==> src/rtl/debounce_pkg.sv <==
// Shared types and defaults for the debounce_sync block.
// Optional input synchronizer is enabled with `define DEBOUNCE_SYNC_EN.
package debounce_pkg;

    // Bit 1 is the debounced level, bit 0 marks a qualification in progress.
    typedef enum logic [1:0] {
        STABLE_LO = 2'd0,
        QUAL_HI   = 2'd1,
        STABLE_HI = 2'd2,
        QUAL_LO   = 2'd3
    } state_t;

    localparam int DEF_SYNC_STAGES     = 2;
    localparam int DEF_DEBOUNCE_CYCLES = 1000;

endpackage

==> src/rtl/sync_ff.sv <==
// Multi-flop synchronizer for a single asynchronous bit.
// Used by debounce_sync when DEBOUNCE_SYNC_EN is defined, and elsewhere.
module sync_ff #(
    parameter int STAGES = 2
) (
    input  logic clk,
    input  logic rst,
    input  logic d,
    output logic q
);

    logic [STAGES-1:0] r_sync;

    // Shift the raw input through the flop chain; all flops clear on reset.
    always_ff @(posedge clk or posedge rst) begin
        if (rst) begin
            r_sync <= '0;
        end else begin
            r_sync <= {r_sync[STAGES-2:0], d};
        end
    end

    assign q = r_sync[STAGES-1];

endmodule

==> src/rtl/debounce_sync.sv <==
// Debouncer: optional synchronizer, stability counter, 4-state FSM.
// Define DEBOUNCE_SYNC_EN to insert the SYNC_STAGES-deep synchronizer.
module debounce_sync
    import debounce_pkg::*;
#(
    parameter int SYNC_STAGES     = DEF_SYNC_STAGES,
    parameter int DEBOUNCE_CYCLES = DEF_DEBOUNCE_CYCLES
) (
    input  logic clk,
    input  logic rst,
    input  logic in,
    output logic out,
    output logic busy
);

    localparam int CNT_W = $clog2(DEBOUNCE_CYCLES);
    localparam logic [CNT_W-1:0] CNT_LAST = CNT_W'(DEBOUNCE_CYCLES - 1);
    localparam logic [CNT_W-1:0] CNT_ONE  = CNT_W'(1);

    if (SYNC_STAGES < 2 || SYNC_STAGES > 4) begin : g_bad_stages
        $error("debounce_sync: SYNC_STAGES must be 2..4");
    end
    if (DEBOUNCE_CYCLES < 2) begin : g_bad_cycles
        $error("debounce_sync: DEBOUNCE_CYCLES must be >= 2");
    end

    logic w_s;

`ifdef DEBOUNCE_SYNC_EN
    sync_ff #(
        .STAGES (SYNC_STAGES)
    ) u_sync (
        .clk (clk),
        .rst (rst),
        .d   (in),
        .q   (w_s)
    );
`else
    assign w_s = in;
`endif

    state_t           r_state;
    logic [CNT_W-1:0] r_cnt;
    logic             r_out;
    logic             r_busy;

    // Qualify level changes on w_s; any bounce restarts from scratch.
    always_ff @(posedge clk or posedge rst) begin
        if (rst) begin
            r_state <= STABLE_LO;
            r_cnt   <= '0;
            r_out   <= 1'b0;
            r_busy  <= 1'b0;
        end else begin
            unique case (r_state)
                STABLE_LO: begin
                    if (w_s) begin
                        r_state <= QUAL_HI;
                        r_cnt   <= CNT_ONE;
                        r_busy  <= 1'b1;
                    end else begin
                        r_cnt   <= '0;
                    end
                end
                QUAL_HI: begin
                    if (!w_s) begin
                        r_state <= STABLE_LO;
                        r_cnt   <= '0;
                        r_busy  <= 1'b0;
                    end else if (r_cnt == CNT_LAST) begin
                        r_state <= STABLE_HI;
                        r_cnt   <= '0;
                        r_out   <= 1'b1;
                        r_busy  <= 1'b0;
                    end else begin
                        r_cnt   <= r_cnt + CNT_ONE;
                    end
                end
                STABLE_HI: begin
                    if (!w_s) begin
                        r_state <= QUAL_LO;
                        r_cnt   <= CNT_ONE;
                        r_busy  <= 1'b1;
                    end else begin
                        r_cnt   <= '0;
                    end
                end
                QUAL_LO: begin
                    if (w_s) begin
                        r_state <= STABLE_HI;
                        r_cnt   <= '0;
                        r_busy  <= 1'b0;
                    end else if (r_cnt == CNT_LAST) begin
                        r_state <= STABLE_LO;
                        r_cnt   <= '0;
                        r_out   <= 1'b0;
                        r_busy  <= 1'b0;
                    end else begin
                        r_cnt   <= r_cnt + CNT_ONE;
                    end
                end
                default: begin
                    r_state <= STABLE_LO;
                    r_cnt   <= '0;
                    r_out   <= 1'b0;
                    r_busy  <= 1'b0;
                end
            endcase
        end
    end

    assign out  = r_out;
    assign busy = r_busy;

endmodule
==> config.mk <==
export PLATFORM = ihp-sg13g2
export DESIGN_NAME = debounce_sync
export DESIGN_NICKNAME = d
export VERILOG_FILES = /design/src/rtl/debounce_pkg.sv /design/src/rtl/sync_ff.sv /design/src/rtl/debounce_sync.sv
export SDC_FILE = /design/constraint.sdc
export NUM_CORES = 1
export LEC_CHECK = 0
export BUFFER_PORTS_ARGS = -buffer_cell sg13g2_buf_2
export CAP_MARGIN = 20
export CELL_PAD_IN_SITES_DETAIL_PLACEMENT = 2
export CELL_PAD_IN_SITES_GLOBAL_PLACEMENT = 2
export CORE_AREA = 18 18 81 84
export DETAILED_ROUTE_END_ITERATION = 10
export DIE_AREA = 0 0 99 102
export PLACE_DENSITY_LB_ADDON = 0.1
export REMOVE_ABC_BUFFERS = 1
export SLEW_MARGIN = 5
export SYNTH_ARGS = -nofsm -noshare
export SYNTH_HDL_FRONTEND = slang
export SYNTH_HIERARCHICAL = 1
export SYNTH_SLANG_ARGS = --single-unit
==> constraint.sdc <==
create_clock -name clk -period 2.09 [get_ports clk]
set_clock_uncertainty 0.05 [all_clocks]
set_input_delay 0.1045 -clock clk [delete_from_list [all_inputs] [get_ports clk]]
set_output_delay 0.1045 -clock clk [all_outputs]
set_load 0.005 [all_outputs]
==> parameters.txt, run 1 <==
Parameter                              Value

Setup path
  Top fanout value on the critical path    8
  CP delay by family, top    simple AND/OR/NAND/NOR gates
  Origin of the critical flop-to-flop path    r_cnt[0]
  End of the worst register-to-register path    r_state[1]
  Cell chain of the critical path    and3_1 > buf_1 > and4_2 > nand2_2 > mux2_1
  Setup crit end kind    flip-flop
  Reg-to-reg slack, setup    0.97 ns
  Crit path buf inv count    1
  Delay of the slowest cell on the worst path    about 0.23 ns
  Critical path data required time    roughly 2.1 ns
  Data arrival time of the critical path    roughly 1.1 ns
  Slowest library cell on the worst path    dfrbpq_1
  Worst setup SP type    flip-flop
  Worst reg2reg path depth    5
  CP Launch Point    r_cnt[0]
  Crit Path Class    reg -> reg

Power
  Worst supply voltage drop on vdd    0.983 mV
  Part of the power in combinational logic    under 10%
  Internal power component    between 0.4 and 0.5 mW
  Clock share of power    between 15 and 20%
  Register share of total power    77.7%
  Switching part of the total    roughly 16%
  Leakage power    171 nW
  Total power divided by cell area    around 370 nW/um^2
  NetSw    0.0756 mW

Cells and area
  Relative area change from synthesis to final layout    2.45%
  Leading cell types in the layout, fill and taps excluded    dfrbpq_1, nor2_1, xor2_1, buf_2, nand2_1
  Proportion of layout cells with a drive suffix above 1    a little over an eighth
  Final standard cell count with taps included and fillers excluded    74
  Most common library cell in the layout ignoring fill and taps    dfrbpq_1
  Post-Route Utilization    between 30% and 40%
  Count of nets after finishing    between 70 and 80
  Area of all placed cells without fillers    ~1300 sq um
  Number of inserted diodes    0

Clock tree
  Number of buffers created by CTS    3
  Number of sinks handled by clock tree synthesis    14
  Root buffer cell    buf_2
  Clock insertion delay at the later pin of the skew report    0.18 ns
  Resized Gates After CTS    0
  Clock edge transition at the registers on the reported setup and hold paths    0.08 ns
  Setup Buffers After CTS    0
  TritonCTS clock tree    built
  Quantity of hold-fixing buffers added after cts    0
  Clock buffer depth    2
  CTS H-tree lvls    1

Die
  Core ar.    4010 sq um
  Die Span Y    102 um
  Initial Util    around a third
  Width of the die    between 90 and 100 um
  Area enclosed by the die boundary    10100 sq um
  Top-level port count    5
  Number of rows created at floorplan    17
  Tap Count    0

Timing
  Post-route clock period utilization    a little over half
  Relative slew margins    between 90% and 100%
  Pins over their fanout limit    0
  Final setup viols    0
  Unrepaired setup endpoints after global routing    false
  Total negative slack    0 ns
  Pin slew with the least headroom to its limit    0.234 ns
  Total count of hold-check failures in the final report    0
  Final number of max-transition violations    0
  Achievable clock frequency    0.893 GHz
  Crit path time final    between 1 and 1.5 ns

GRT
  Vias in the first global route    523
  Global-route wire length before repair    about 3.0 mm
  Overflow left after global routing    0
  Pin count of the biggest net entering global routing    9
  Antenna violations before repair    0
  Total Routing Usage GR    ~2.8%

Hold path
  Hold path startpoint    in
  Path category of the worst min-delay check    in -> reg
  Number of cells traversed by the worst hold path    2
  Hold worst-path end    r_state[1]

Place
  RD Place Congestion    between 0.4 and 0.5
  Half-perimeter wire length after placement    approximately 1.4 mm
  Placed Cells incl. Taps    71
  Buffers on Ports    4
  Placement-stage cell area    approximately 1300 sq um

Logic synthesis
  Synthesized netlist cell count    between 60 and 70
  Cell variety after synth    20
  Commonest register cell after synthesis    dfrbpq_1
  Yosys reg bits    14
  Portion of the post-synthesis area used by sequential elements    between 50% and 60%
  Warning count from the yosys run    3
  Per-instance average area after synthesis    approximately 19 sq um
  Netlist Area Pre-Place    1260 sq um

Routing
  1st-pass router iterations    3
  Avg Vias per Cell    ~6
  Wire per inst    23.9 um
  Routed Antenna Nets    0
  Routed WL    1.77 mm
  Total DRC errors in the routed layout    0
  Iteration-0 DRC Markers    17
  Detailed-route via count    about 440

Run
  Total of max-cap violations    0

Outcome
  Outcome    completed
layout make-up:
class / count / area [sq um]
inverters: 3 / 16.3
clock buffers: 3 / 27.2
fillers: 280 / 2720
repair buffers: 6 / 50.8
flip-flops and latches: 14 / 686
multi-input cells: 48 / 510
metrics by stage:
stage	worst slack [ns]	total power, mW	hold WS [ns]
finish	0.971	0.483	0.106
global route	0.874	0.500	0.104
CTS	0.959	0.488	0.0997
detailed placement	0.978	0.410	0.263
global placement	1.01	0.410	0.254
floorplan	1.13	0.397	0.186
how the worst max path moves through the flow:
| stage | endpoint | slack (ns) | cells past startpoint |
|---|---|---|---|
| final | r_state[1] | 0.97 | 5 |
| after global routing | r_cnt[7] | 0.87 | 5 |
| after CTS | r_state[1] | 0.96 | 5 |
| after detailed placement | r_cnt[7] | 0.98 | 5 |
| after global placement | r_cnt[7] | 1.01 | 4 |
| after floorplan | r_state[1] | 1.13 | 4 |
power groups by stage:
stage / Combinational, mW / Sequential, mW / Clock (mW)
6_report: 0.0256 / 0.375 / 0.0822
5_1_grt: 0.0298 / 0.376 / 0.0943
3_5_place_dp: 0.0264 / 0.383 / 0
4_1_cts: 0.0269 / 0.375 / 0.0868
3_3_place_gp: 0.0268 / 0.383 / 0
2_1_floorplan: 0.0158 / 0.381 / 0
worst reg2reg max path, stage delays in order (launching register included):
cell and delay [ns]:
dfrbpq_1 0.23, and3_1 0.15, buf_1 0.16, and4_2 0.23, nand2_2 0.06, mux2_1 0.13
cells by family (layout without fill, tap and decap cells):
kind of cell,after synthesis,in the layout,share of synthesized area (%)
mux,1,1,1.44
xor+xnor,11,11,12.7
buf+inv,5,12,5.04
compound gates,5,5,3.60
simple gates,31,31,22.8
flops,14,14,54.5
per-layer routing:
| metal | share of wire [%] | routed length (um) | global-route usage [%] |
|---|---|---|---|
| Metal4 | 1.8 | 32 | 0 |
| Metal5 | 0 | 0 | 0 |
| Metal2 | 51 | 899 | 6.63 |
| Metal3 | 47 | 840 | 4.83 |
state kept, by name, summed over array words and instances (netlist names):
name	count
busy	1
r_cnt	10
out	1
r_state	2
Yosys cell counts (2+ instances only):
library cell  count  share of area, %
buf_8             2               3.7
nand3_1           3               2.2
inv_1             3               1.3
nand3b_1          2               2.0
dfrbpq_1         14                54
and2_1            2               1.4
and3_1            2               2.0
a21oi_1           2               1.4
o21ai_1           3               2.2
nand2_1           5               2.9
xnor2_1           4               4.6
xor2_1            7               8.1
nor2_1           11               6.3
Power figures use the tool's default switching activity.
==> run 2: changes to the inputs <==
- ABC_AREA: unset -> 1
- clock period: 2.09 -> 0.95 ns (I/O delays scaled with it)
==> run 2 against run 1 <==
Effect of this change:
- combinational power rose to 5.9 times the previous value
- total power rose by 150%
- cell count rose by 32%
- largest cell class unchanged
- highest routed layer unchanged
- the flow now finishes with violations (negative setup slack)
- cell area rose by 13%
- via count rose by 17%
- register-to-register slack got worse by 1.0 ns
==> parameters.txt, run 2 <==
Parameter                              Value

Setup path
  Top fanout value on the critical path    3
  Data arrival time of the critical path    between 1 and 1.5 ns
  Delay of the slowest cell on the worst path    between 0.2 and 0.3 ns
  Crit path top cell by count    nand2_2
  Cell chain of the critical path    buf_8 > nand2_2 > nor3_2 > nand2_2 > buf_1 > a21oi_2
  Slowest library cell on the worst path    dfrbpq_2
  Worst setup SP type    flip-flop
  Critical path data required time    about 0.96 ns
  Crit Path Class    reg -> reg
  Setup crit end kind    flip-flop

Routing
  Iteration-0 DRC Markers    20
  Wire per inst    between 20 and 25 um
  Avg Vias per Cell    5.24
  Total DRC errors in the routed layout    0
  1st-pass router iterations    2
  Routed Antenna Nets    0
  Detailed-route via count    514
  Routed WL    around 2.2 mm

Clock tree
  Root buffer cell    buf_2
  CTS H-tree lvls    1
  Number of buffers created by CTS    3
  Clock buffer depth    2
  TritonCTS clock tree    built
  Clock insertion delay at the later pin of the skew report    between 0.15 and 0.2 ns
  Number of sinks handled by clock tree synthesis    14
  Clock edge transition at the registers on the reported setup and hold paths    around 0.080 ns
  Quantity of hold-fixing buffers added after cts    0

Cells and area
  Number of flip-flops under the largest register name    10
  Filler Cell Count    290
  Largest registers    r_cnt (10), r_state (2)
  Most common library cell in the layout ignoring fill and taps    buf_1
  Proportion of layout cells with a drive suffix above 1    between 30% and 40%
  Final standard cell count with taps included and fillers excluded    a little under 100
  Register with the most flip-flops    r_cnt
  Area of all placed cells without fillers    around 1500 sq um
  Relative area change from synthesis to final layout    22.3%
  Number of inserted diodes    0
  Post-Route Utilization    roughly 36%
  Count of nets after finishing    103
  Leading cell types in the layout, fill and taps excluded    buf_1, inv_1, nor2_1, dfrbpq_1, buf_2

Logic synthesis
  Most numerous cell types in the synthesized netlist    dfrbpq_1, inv_1, nor2_1, nand2_1, nor3_1
  Portion of the post-synthesis area used by sequential elements    between 50% and 60%
  Commonest register cell after synthesis    dfrbpq_1
  Share of the synthesized area in the top cell type    a little under three fifths
  Warning count from the yosys run    3
  Cell variety after synth    19
  Post-synth top area cell    dfrbpq_1
  Per-instance average area after synthesis    16.4 sq um
  Most area-consuming cells after synthesis    dfrbpq_1, nor2_1, nor3_1
  Yosys reg bits    14
  Synthesized netlist cell count    73
  Most frequent cell after synthesis    dfrbpq_1
  Netlist Area Pre-Place    around 1200 sq um

Power
  Register share of total power    between 70 and 80%
  Leakage power    around 160 nW
  Power Total    1.21 mW
  Worst supply voltage drop on vdd    approximately 5.1 mV
  Switching part of the total    around 19%
  NetSw    roughly 0.22 mW
  Part of the power in combinational logic    about an eighth
  Clock share of power    between 15 and 20%
  Total power divided by cell area    approximately 830 nW/um^2
  Internal power component    roughly 0.98 mW

Place
  Placement-stage cell area    around 1400 sq um
  RD Place Congestion    0.471
  Buffers on Ports    4
  Half-perimeter wire length after placement    between 1.5 and 2 mm
  Placed Cells incl. Taps    93

Die
  Initial Util    29.8%
  Core ar.    between 4000 and 5000 sq um
  Die Span Y    102 um
  Area enclosed by the die boundary    between 10000 and 15000 sq um
  Top-level port count    5
  Number of rows created at floorplan    17
  Width of the die    roughly 99 um
  Tap Count    0

GRT
  Global-route wire length before repair    approximately 3.6 mm
  Total Routing Usage GR    under 10%
  Antenna violations before repair    0
  Pin count of the biggest net entering global routing    9
  Vias in the first global route    between 600 and 700
  Overflow left after global routing    0

Timing
  Total count of hold-check failures in the final report    0
  Pin slew with the least headroom to its limit    between 0.15 and 0.2 ns
  Final setup viols    10
  Final number of max-transition violations    0
  Fin worst setup slack    -0.0467 ns
  Unrepaired setup endpoints after global routing    true
  Total negative slack    -0.230 ns
  Relative slew margins    a little over 90%
  Crit path time final    between 0.9 and 1 ns
  Post-route clock period utilization    105%
  Achievable clock frequency    roughly 1 GHz
  Pins over their fanout limit    0

Outcome
  Outcome    complete, but fails checks
  Failing checks    negative setup slack

Run
  Total of max-cap violations    0

Hold path
  Path category of the worst min-delay check    in -> reg
run 2: worst max-delay path, delay by kind of cell (launching register included):
kind	cells	cell delay (ns)
buf+inv	2	0.19
compound gates	1	0.06
simple gates	3	0.33
flops	1	0.25
run 2: final timing paths:
check / endpoint / depth (start not counted) / slack (ns) / startpoint
max: r_state[1] / 6 / -0.05 / r_cnt[2]
min: out / 3 / 0.01 / in
max reg2reg: r_state[1] / 6 / -0.05 / r_cnt[2]
min reg2reg: out / 2 / 0.25 / out
max in group asynchronous: out / 3 / 0.49 / rst
min in group asynchronous: r_cnt[6] / 2 / 0.17 / rst
run 2: through the flow:
step,hold slack (ns),setup slack [ns]
after global placement,0.198,-0.0839
after detailed placement,0.203,-0.120
after CTS,0.00400,-0.0548
final,0.0139,-0.0467
after global routing,0.00535,-0.142
after floorplan,0.109,-0.0290
run 2: cell type report:
type	count	area, sq um	share of cell area, %
repair buffers	22	200	13.6
inverters	14	99.8	6.82
clock buffers	3	27.2	1.86
multi-input cells	45	441	30.1
flip-flops and latches	14	695	47.5
run 2: cell families after synthesis:
group | share of synthesized area [%]
simple gates | 29.7
xor+xnor | 1.21
buf+inv | 7.74
flops | 57.4
compound gates | 3.94
run 2: power groups by stage:
stage / sequential (mW) / clock, mW / combinational, mW
6_report: 0.870 / 0.186 / 0.151
5_1_grt: 0.871 / 0.223 / 0.172
4_1_cts: 0.867 / 0.198 / 0.137
3_5_place_dp: 0.886 / 0 / 0.133
3_3_place_gp: 0.882 / 0 / 0.131
2_1_floorplan: 0.888 / 0 / 0.0595
run 2: layer usage:
layer	GRT usage, %	vias to the layer above	wire length [um]
Metal4	0	0	11
Metal5	0	-	0
Metal1	-	292	-
Metal2	8.09	218	1230
Metal3	5.54	4	919
run 2: timing repair:
item                       4_1_cts  5_1_grt
pin swaps                        2        5
setup endpoints to repair       10       10
gates resized for setup          5       12
setup buffers                    0        2
==> run 3: changes to the inputs <==
- CORE_AREA: 18 18 81 84 -> 22 22 85 88
- CTS_CLUSTER_DIAMETER: unset -> 60
- DIE_AREA: 0 0 99 102 -> 0 0 107 110
- SYNTH_HIERARCHICAL: 1 -> unset
==> run 3 against run 2 <==
Effect of this change:
- the run still ends with negative setup slack unresolved
- count of clock-buffer cells in the layout stayed put
- first-iteration DRC count is 85% lower
- combinational power is 11% lower
- global-route usage is 0.49 points lower
- setup slack better by 0.021 ns
- highest routed layer is now Metal3
==> parameters.txt, run 3 <==
Parameter                              Value

Clock tree
  Clock edge transition at the registers on the reported setup and hold paths    0.08 ns
  Clock buffer depth    2
  TritonCTS clock tree    built
  Number of sinks handled by clock tree synthesis    14
  CTS H-tree lvls    1
  Clock insertion delay at the later pin of the skew report    0.18 ns
  Quantity of hold-fixing buffers added after cts    0
  Root buffer cell    buf_2
  Number of buffers created by CTS    3

Routing
  Metal3 wire len    967 um
  Avg Vias per Cell    5.18
  Sum of Metal4 wire segment lengths after detailed routing    0 um
  Wire per inst    22.3 um
  Routed Antenna Nets    0
  Routed WL    roughly 2.2 mm
  Total DRC errors in the routed layout    0
  Iteration-0 DRC Markers    3
  Detailed-route via count    508
  Routed length on Metal2    ~1.2 mm
  1st-pass router iterations    2

GRT
  Pin count of the biggest net entering global routing    9
  Overflow left after global routing    0
  Global-route wire length before repair    about 3.6 mm
  Antenna violations before repair    0
  Total Routing Usage GR    2.86%
  Vias in the first global route    roughly 610

Cells and area
  Leading cell types in the layout, fill and taps excluded    buf_1, dfrbpq_1, buf_2
  Final standard cell count with taps included and fillers excluded    98
  Largest registers    r_cnt (10), r_state (2)
  Register with the most flip-flops    r_cnt
  Relative area change from synthesis to final layout    21.4%
  Area of all placed cells without fillers    1450 sq um
  Most common library cell in the layout ignoring fill and taps    buf_1
  Count of nets after finishing    103
  Number of flip-flops under the largest register name    10
  Proportion of layout cells with a drive suffix above 1    34.7%
  Number of inserted diodes    0

Timing
  Pins over their fanout limit    0
  Pin slew with the least headroom to its limit    0.218 ns
  Total count of hold-check failures in the final report    0
  Achievable clock frequency    ~1.0 GHz
  Post-route clock period utilization    103%
  Final setup viols    5
  Tightest hold margin    roughly 0.012 ns
  Crit path time final    0.975 ns
  Total negative slack    -0.0786 ns
  Final number of max-transition violations    0
  Fin worst setup slack    -0.0253 ns
  Relative slew margins    91.3%
  Unrepaired setup endpoints after global routing    true

Die
  Tap Count    0
  Width of the die    between 100 and 150 um
  Initial Util    between 20 and 30%
  Core ar.    around 4000 sq um
  Die Span Y    ~110 um
  Top-level port count    5
  Area enclosed by the die boundary    11800 sq um
  Number of rows created at floorplan    17

Power
  Total power divided by cell area    824 nW/um^2
  Leakage power    around 160 nW
  Worst supply voltage drop on vdd    5.72 mV

Place
  RD Place Congestion    approximately 0.46
  Half-perimeter wire length after placement    around 1.6 mm
  Placed Cells incl. Taps    92
  Dpl ws    -0.0769 ns
  Placement-stage cell area    ~1400 sq um
  Buffers on Ports    4

Logic synthesis
  Most frequent cell after synthesis    dfrbpq_1
  Post-synth top area cell    dfrbpq_1
  Yosys reg bits    14
  Portion of the post-synthesis area used by sequential elements    around 57%
  Cell variety after synth    19
  Commonest register cell after synthesis    dfrbpq_1
  Synthesized netlist cell count    73
  Most area-consuming cells after synthesis    dfrbpq_1, nor2_1, nor3_1
  Warning count from the yosys run    1
  Share of the synthesized area in the top cell type    about 57%
  Most numerous cell types in the synthesized netlist    dfrbpq_1, inv_1, nor2_1, nand2_1, nor3_1
  Netlist Area Pre-Place    approximately 1200 sq um
  Per-instance average area after synthesis    between 15 and 20 sq um

Hold path
  Hold path startpoint    in
  Number of cells traversed by the worst hold path    3
  Path category of the worst min-delay check    in -> reg

Setup path
  Data arrival time of the critical path    1.00 ns
  Top fanout value on the critical path    4
  Origin of the critical flop-to-flop path    r_cnt[2]
  Critical path data required time    a little under 1 ns
  Worst setup SP type    flip-flop
  Crit Path Class    reg -> reg
  Worst reg2reg path depth    7
  Setup crit end kind    flip-flop
  CP Launch Point    r_cnt[2]

Outcome
  Outcome    complete, but fails checks
  Failing checks    negative setup slack

Run
  Total of max-cap violations    0
## run 3: layout make-up
| cell class | instances | area [sq um] |
|---|---|---|
| clock buffers | 3 | 27.2 |
| inverters | 14 | 98.0 |
| fillers | 288 | 2590 |
| flip-flops and latches | 14 | 693 |
| repair buffers | 22 | 187 |
| multi-input cells | 45 | 446 |
## run 3: repair_timing
action,in CTS,in global routing
pin swaps,3,4
gates resized for setup,6,10
setup buffers,3,1
cloned,0,0
endpoints found under the setup margin,10,10
hold endpoints to repair,0,0
## run 3: worst max-delay path: stages, from the launching register on
cell	delay, ns
dfrbpq_2	0.24
inv_8	0.03
nor3_2	0.11
nand3_1	0.12
nor2b_2	0.11
buf_1	0.10
o21ai_1	0.06
nor2b_1	0.05
## run 3: worst paths after layout
kind | to | slack, ns
max | r_cnt[8] | -0.03
min | out | 0.01
max reg2reg | r_cnt[8] | -0.03
min reg2reg | out | 0.26
max in group asynchronous | r_cnt[1] | 0.53
min in group asynchronous | r_cnt[8] | 0.20
## run 3: cells by family after synthesis
| group | synth area share [%] |
|---|---|
| compound gates | 3.94 |
| buf+inv | 7.74 |
| flops | 57.4 |
| xor+xnor | 1.21 |
| simple gates | 29.7 |
## run 3: power by group
group / internal (mW) / switching, mW / total [mW]
logic: 0.0553 / 0.0794 / 0.135
registers: 0.853 / 0.0166 / 0.870
clock network: 0.0641 / 0.127 / 0.191
total: 0.973 / 0.223 / 1.20
## run 3: metrics by stage
step / power, mW / utilization, %
final: 1.20 / 35.9
after global routing: 1.24 / 35.9
after CTS: 1.20 / 35.0
after detailed placement: 1.02 / 33.6
after global placement: 1.01 / 33.6
after floorplan: 0.947 / -
## run 3: per-layer routing
metal	GRT usage (%)	vias up	share of wire, %
Metal5	0	-	0
Metal4	0	0	0
Metal3	4.78	0	44
Metal2	6.86	216	56
Metal1	-	292	-
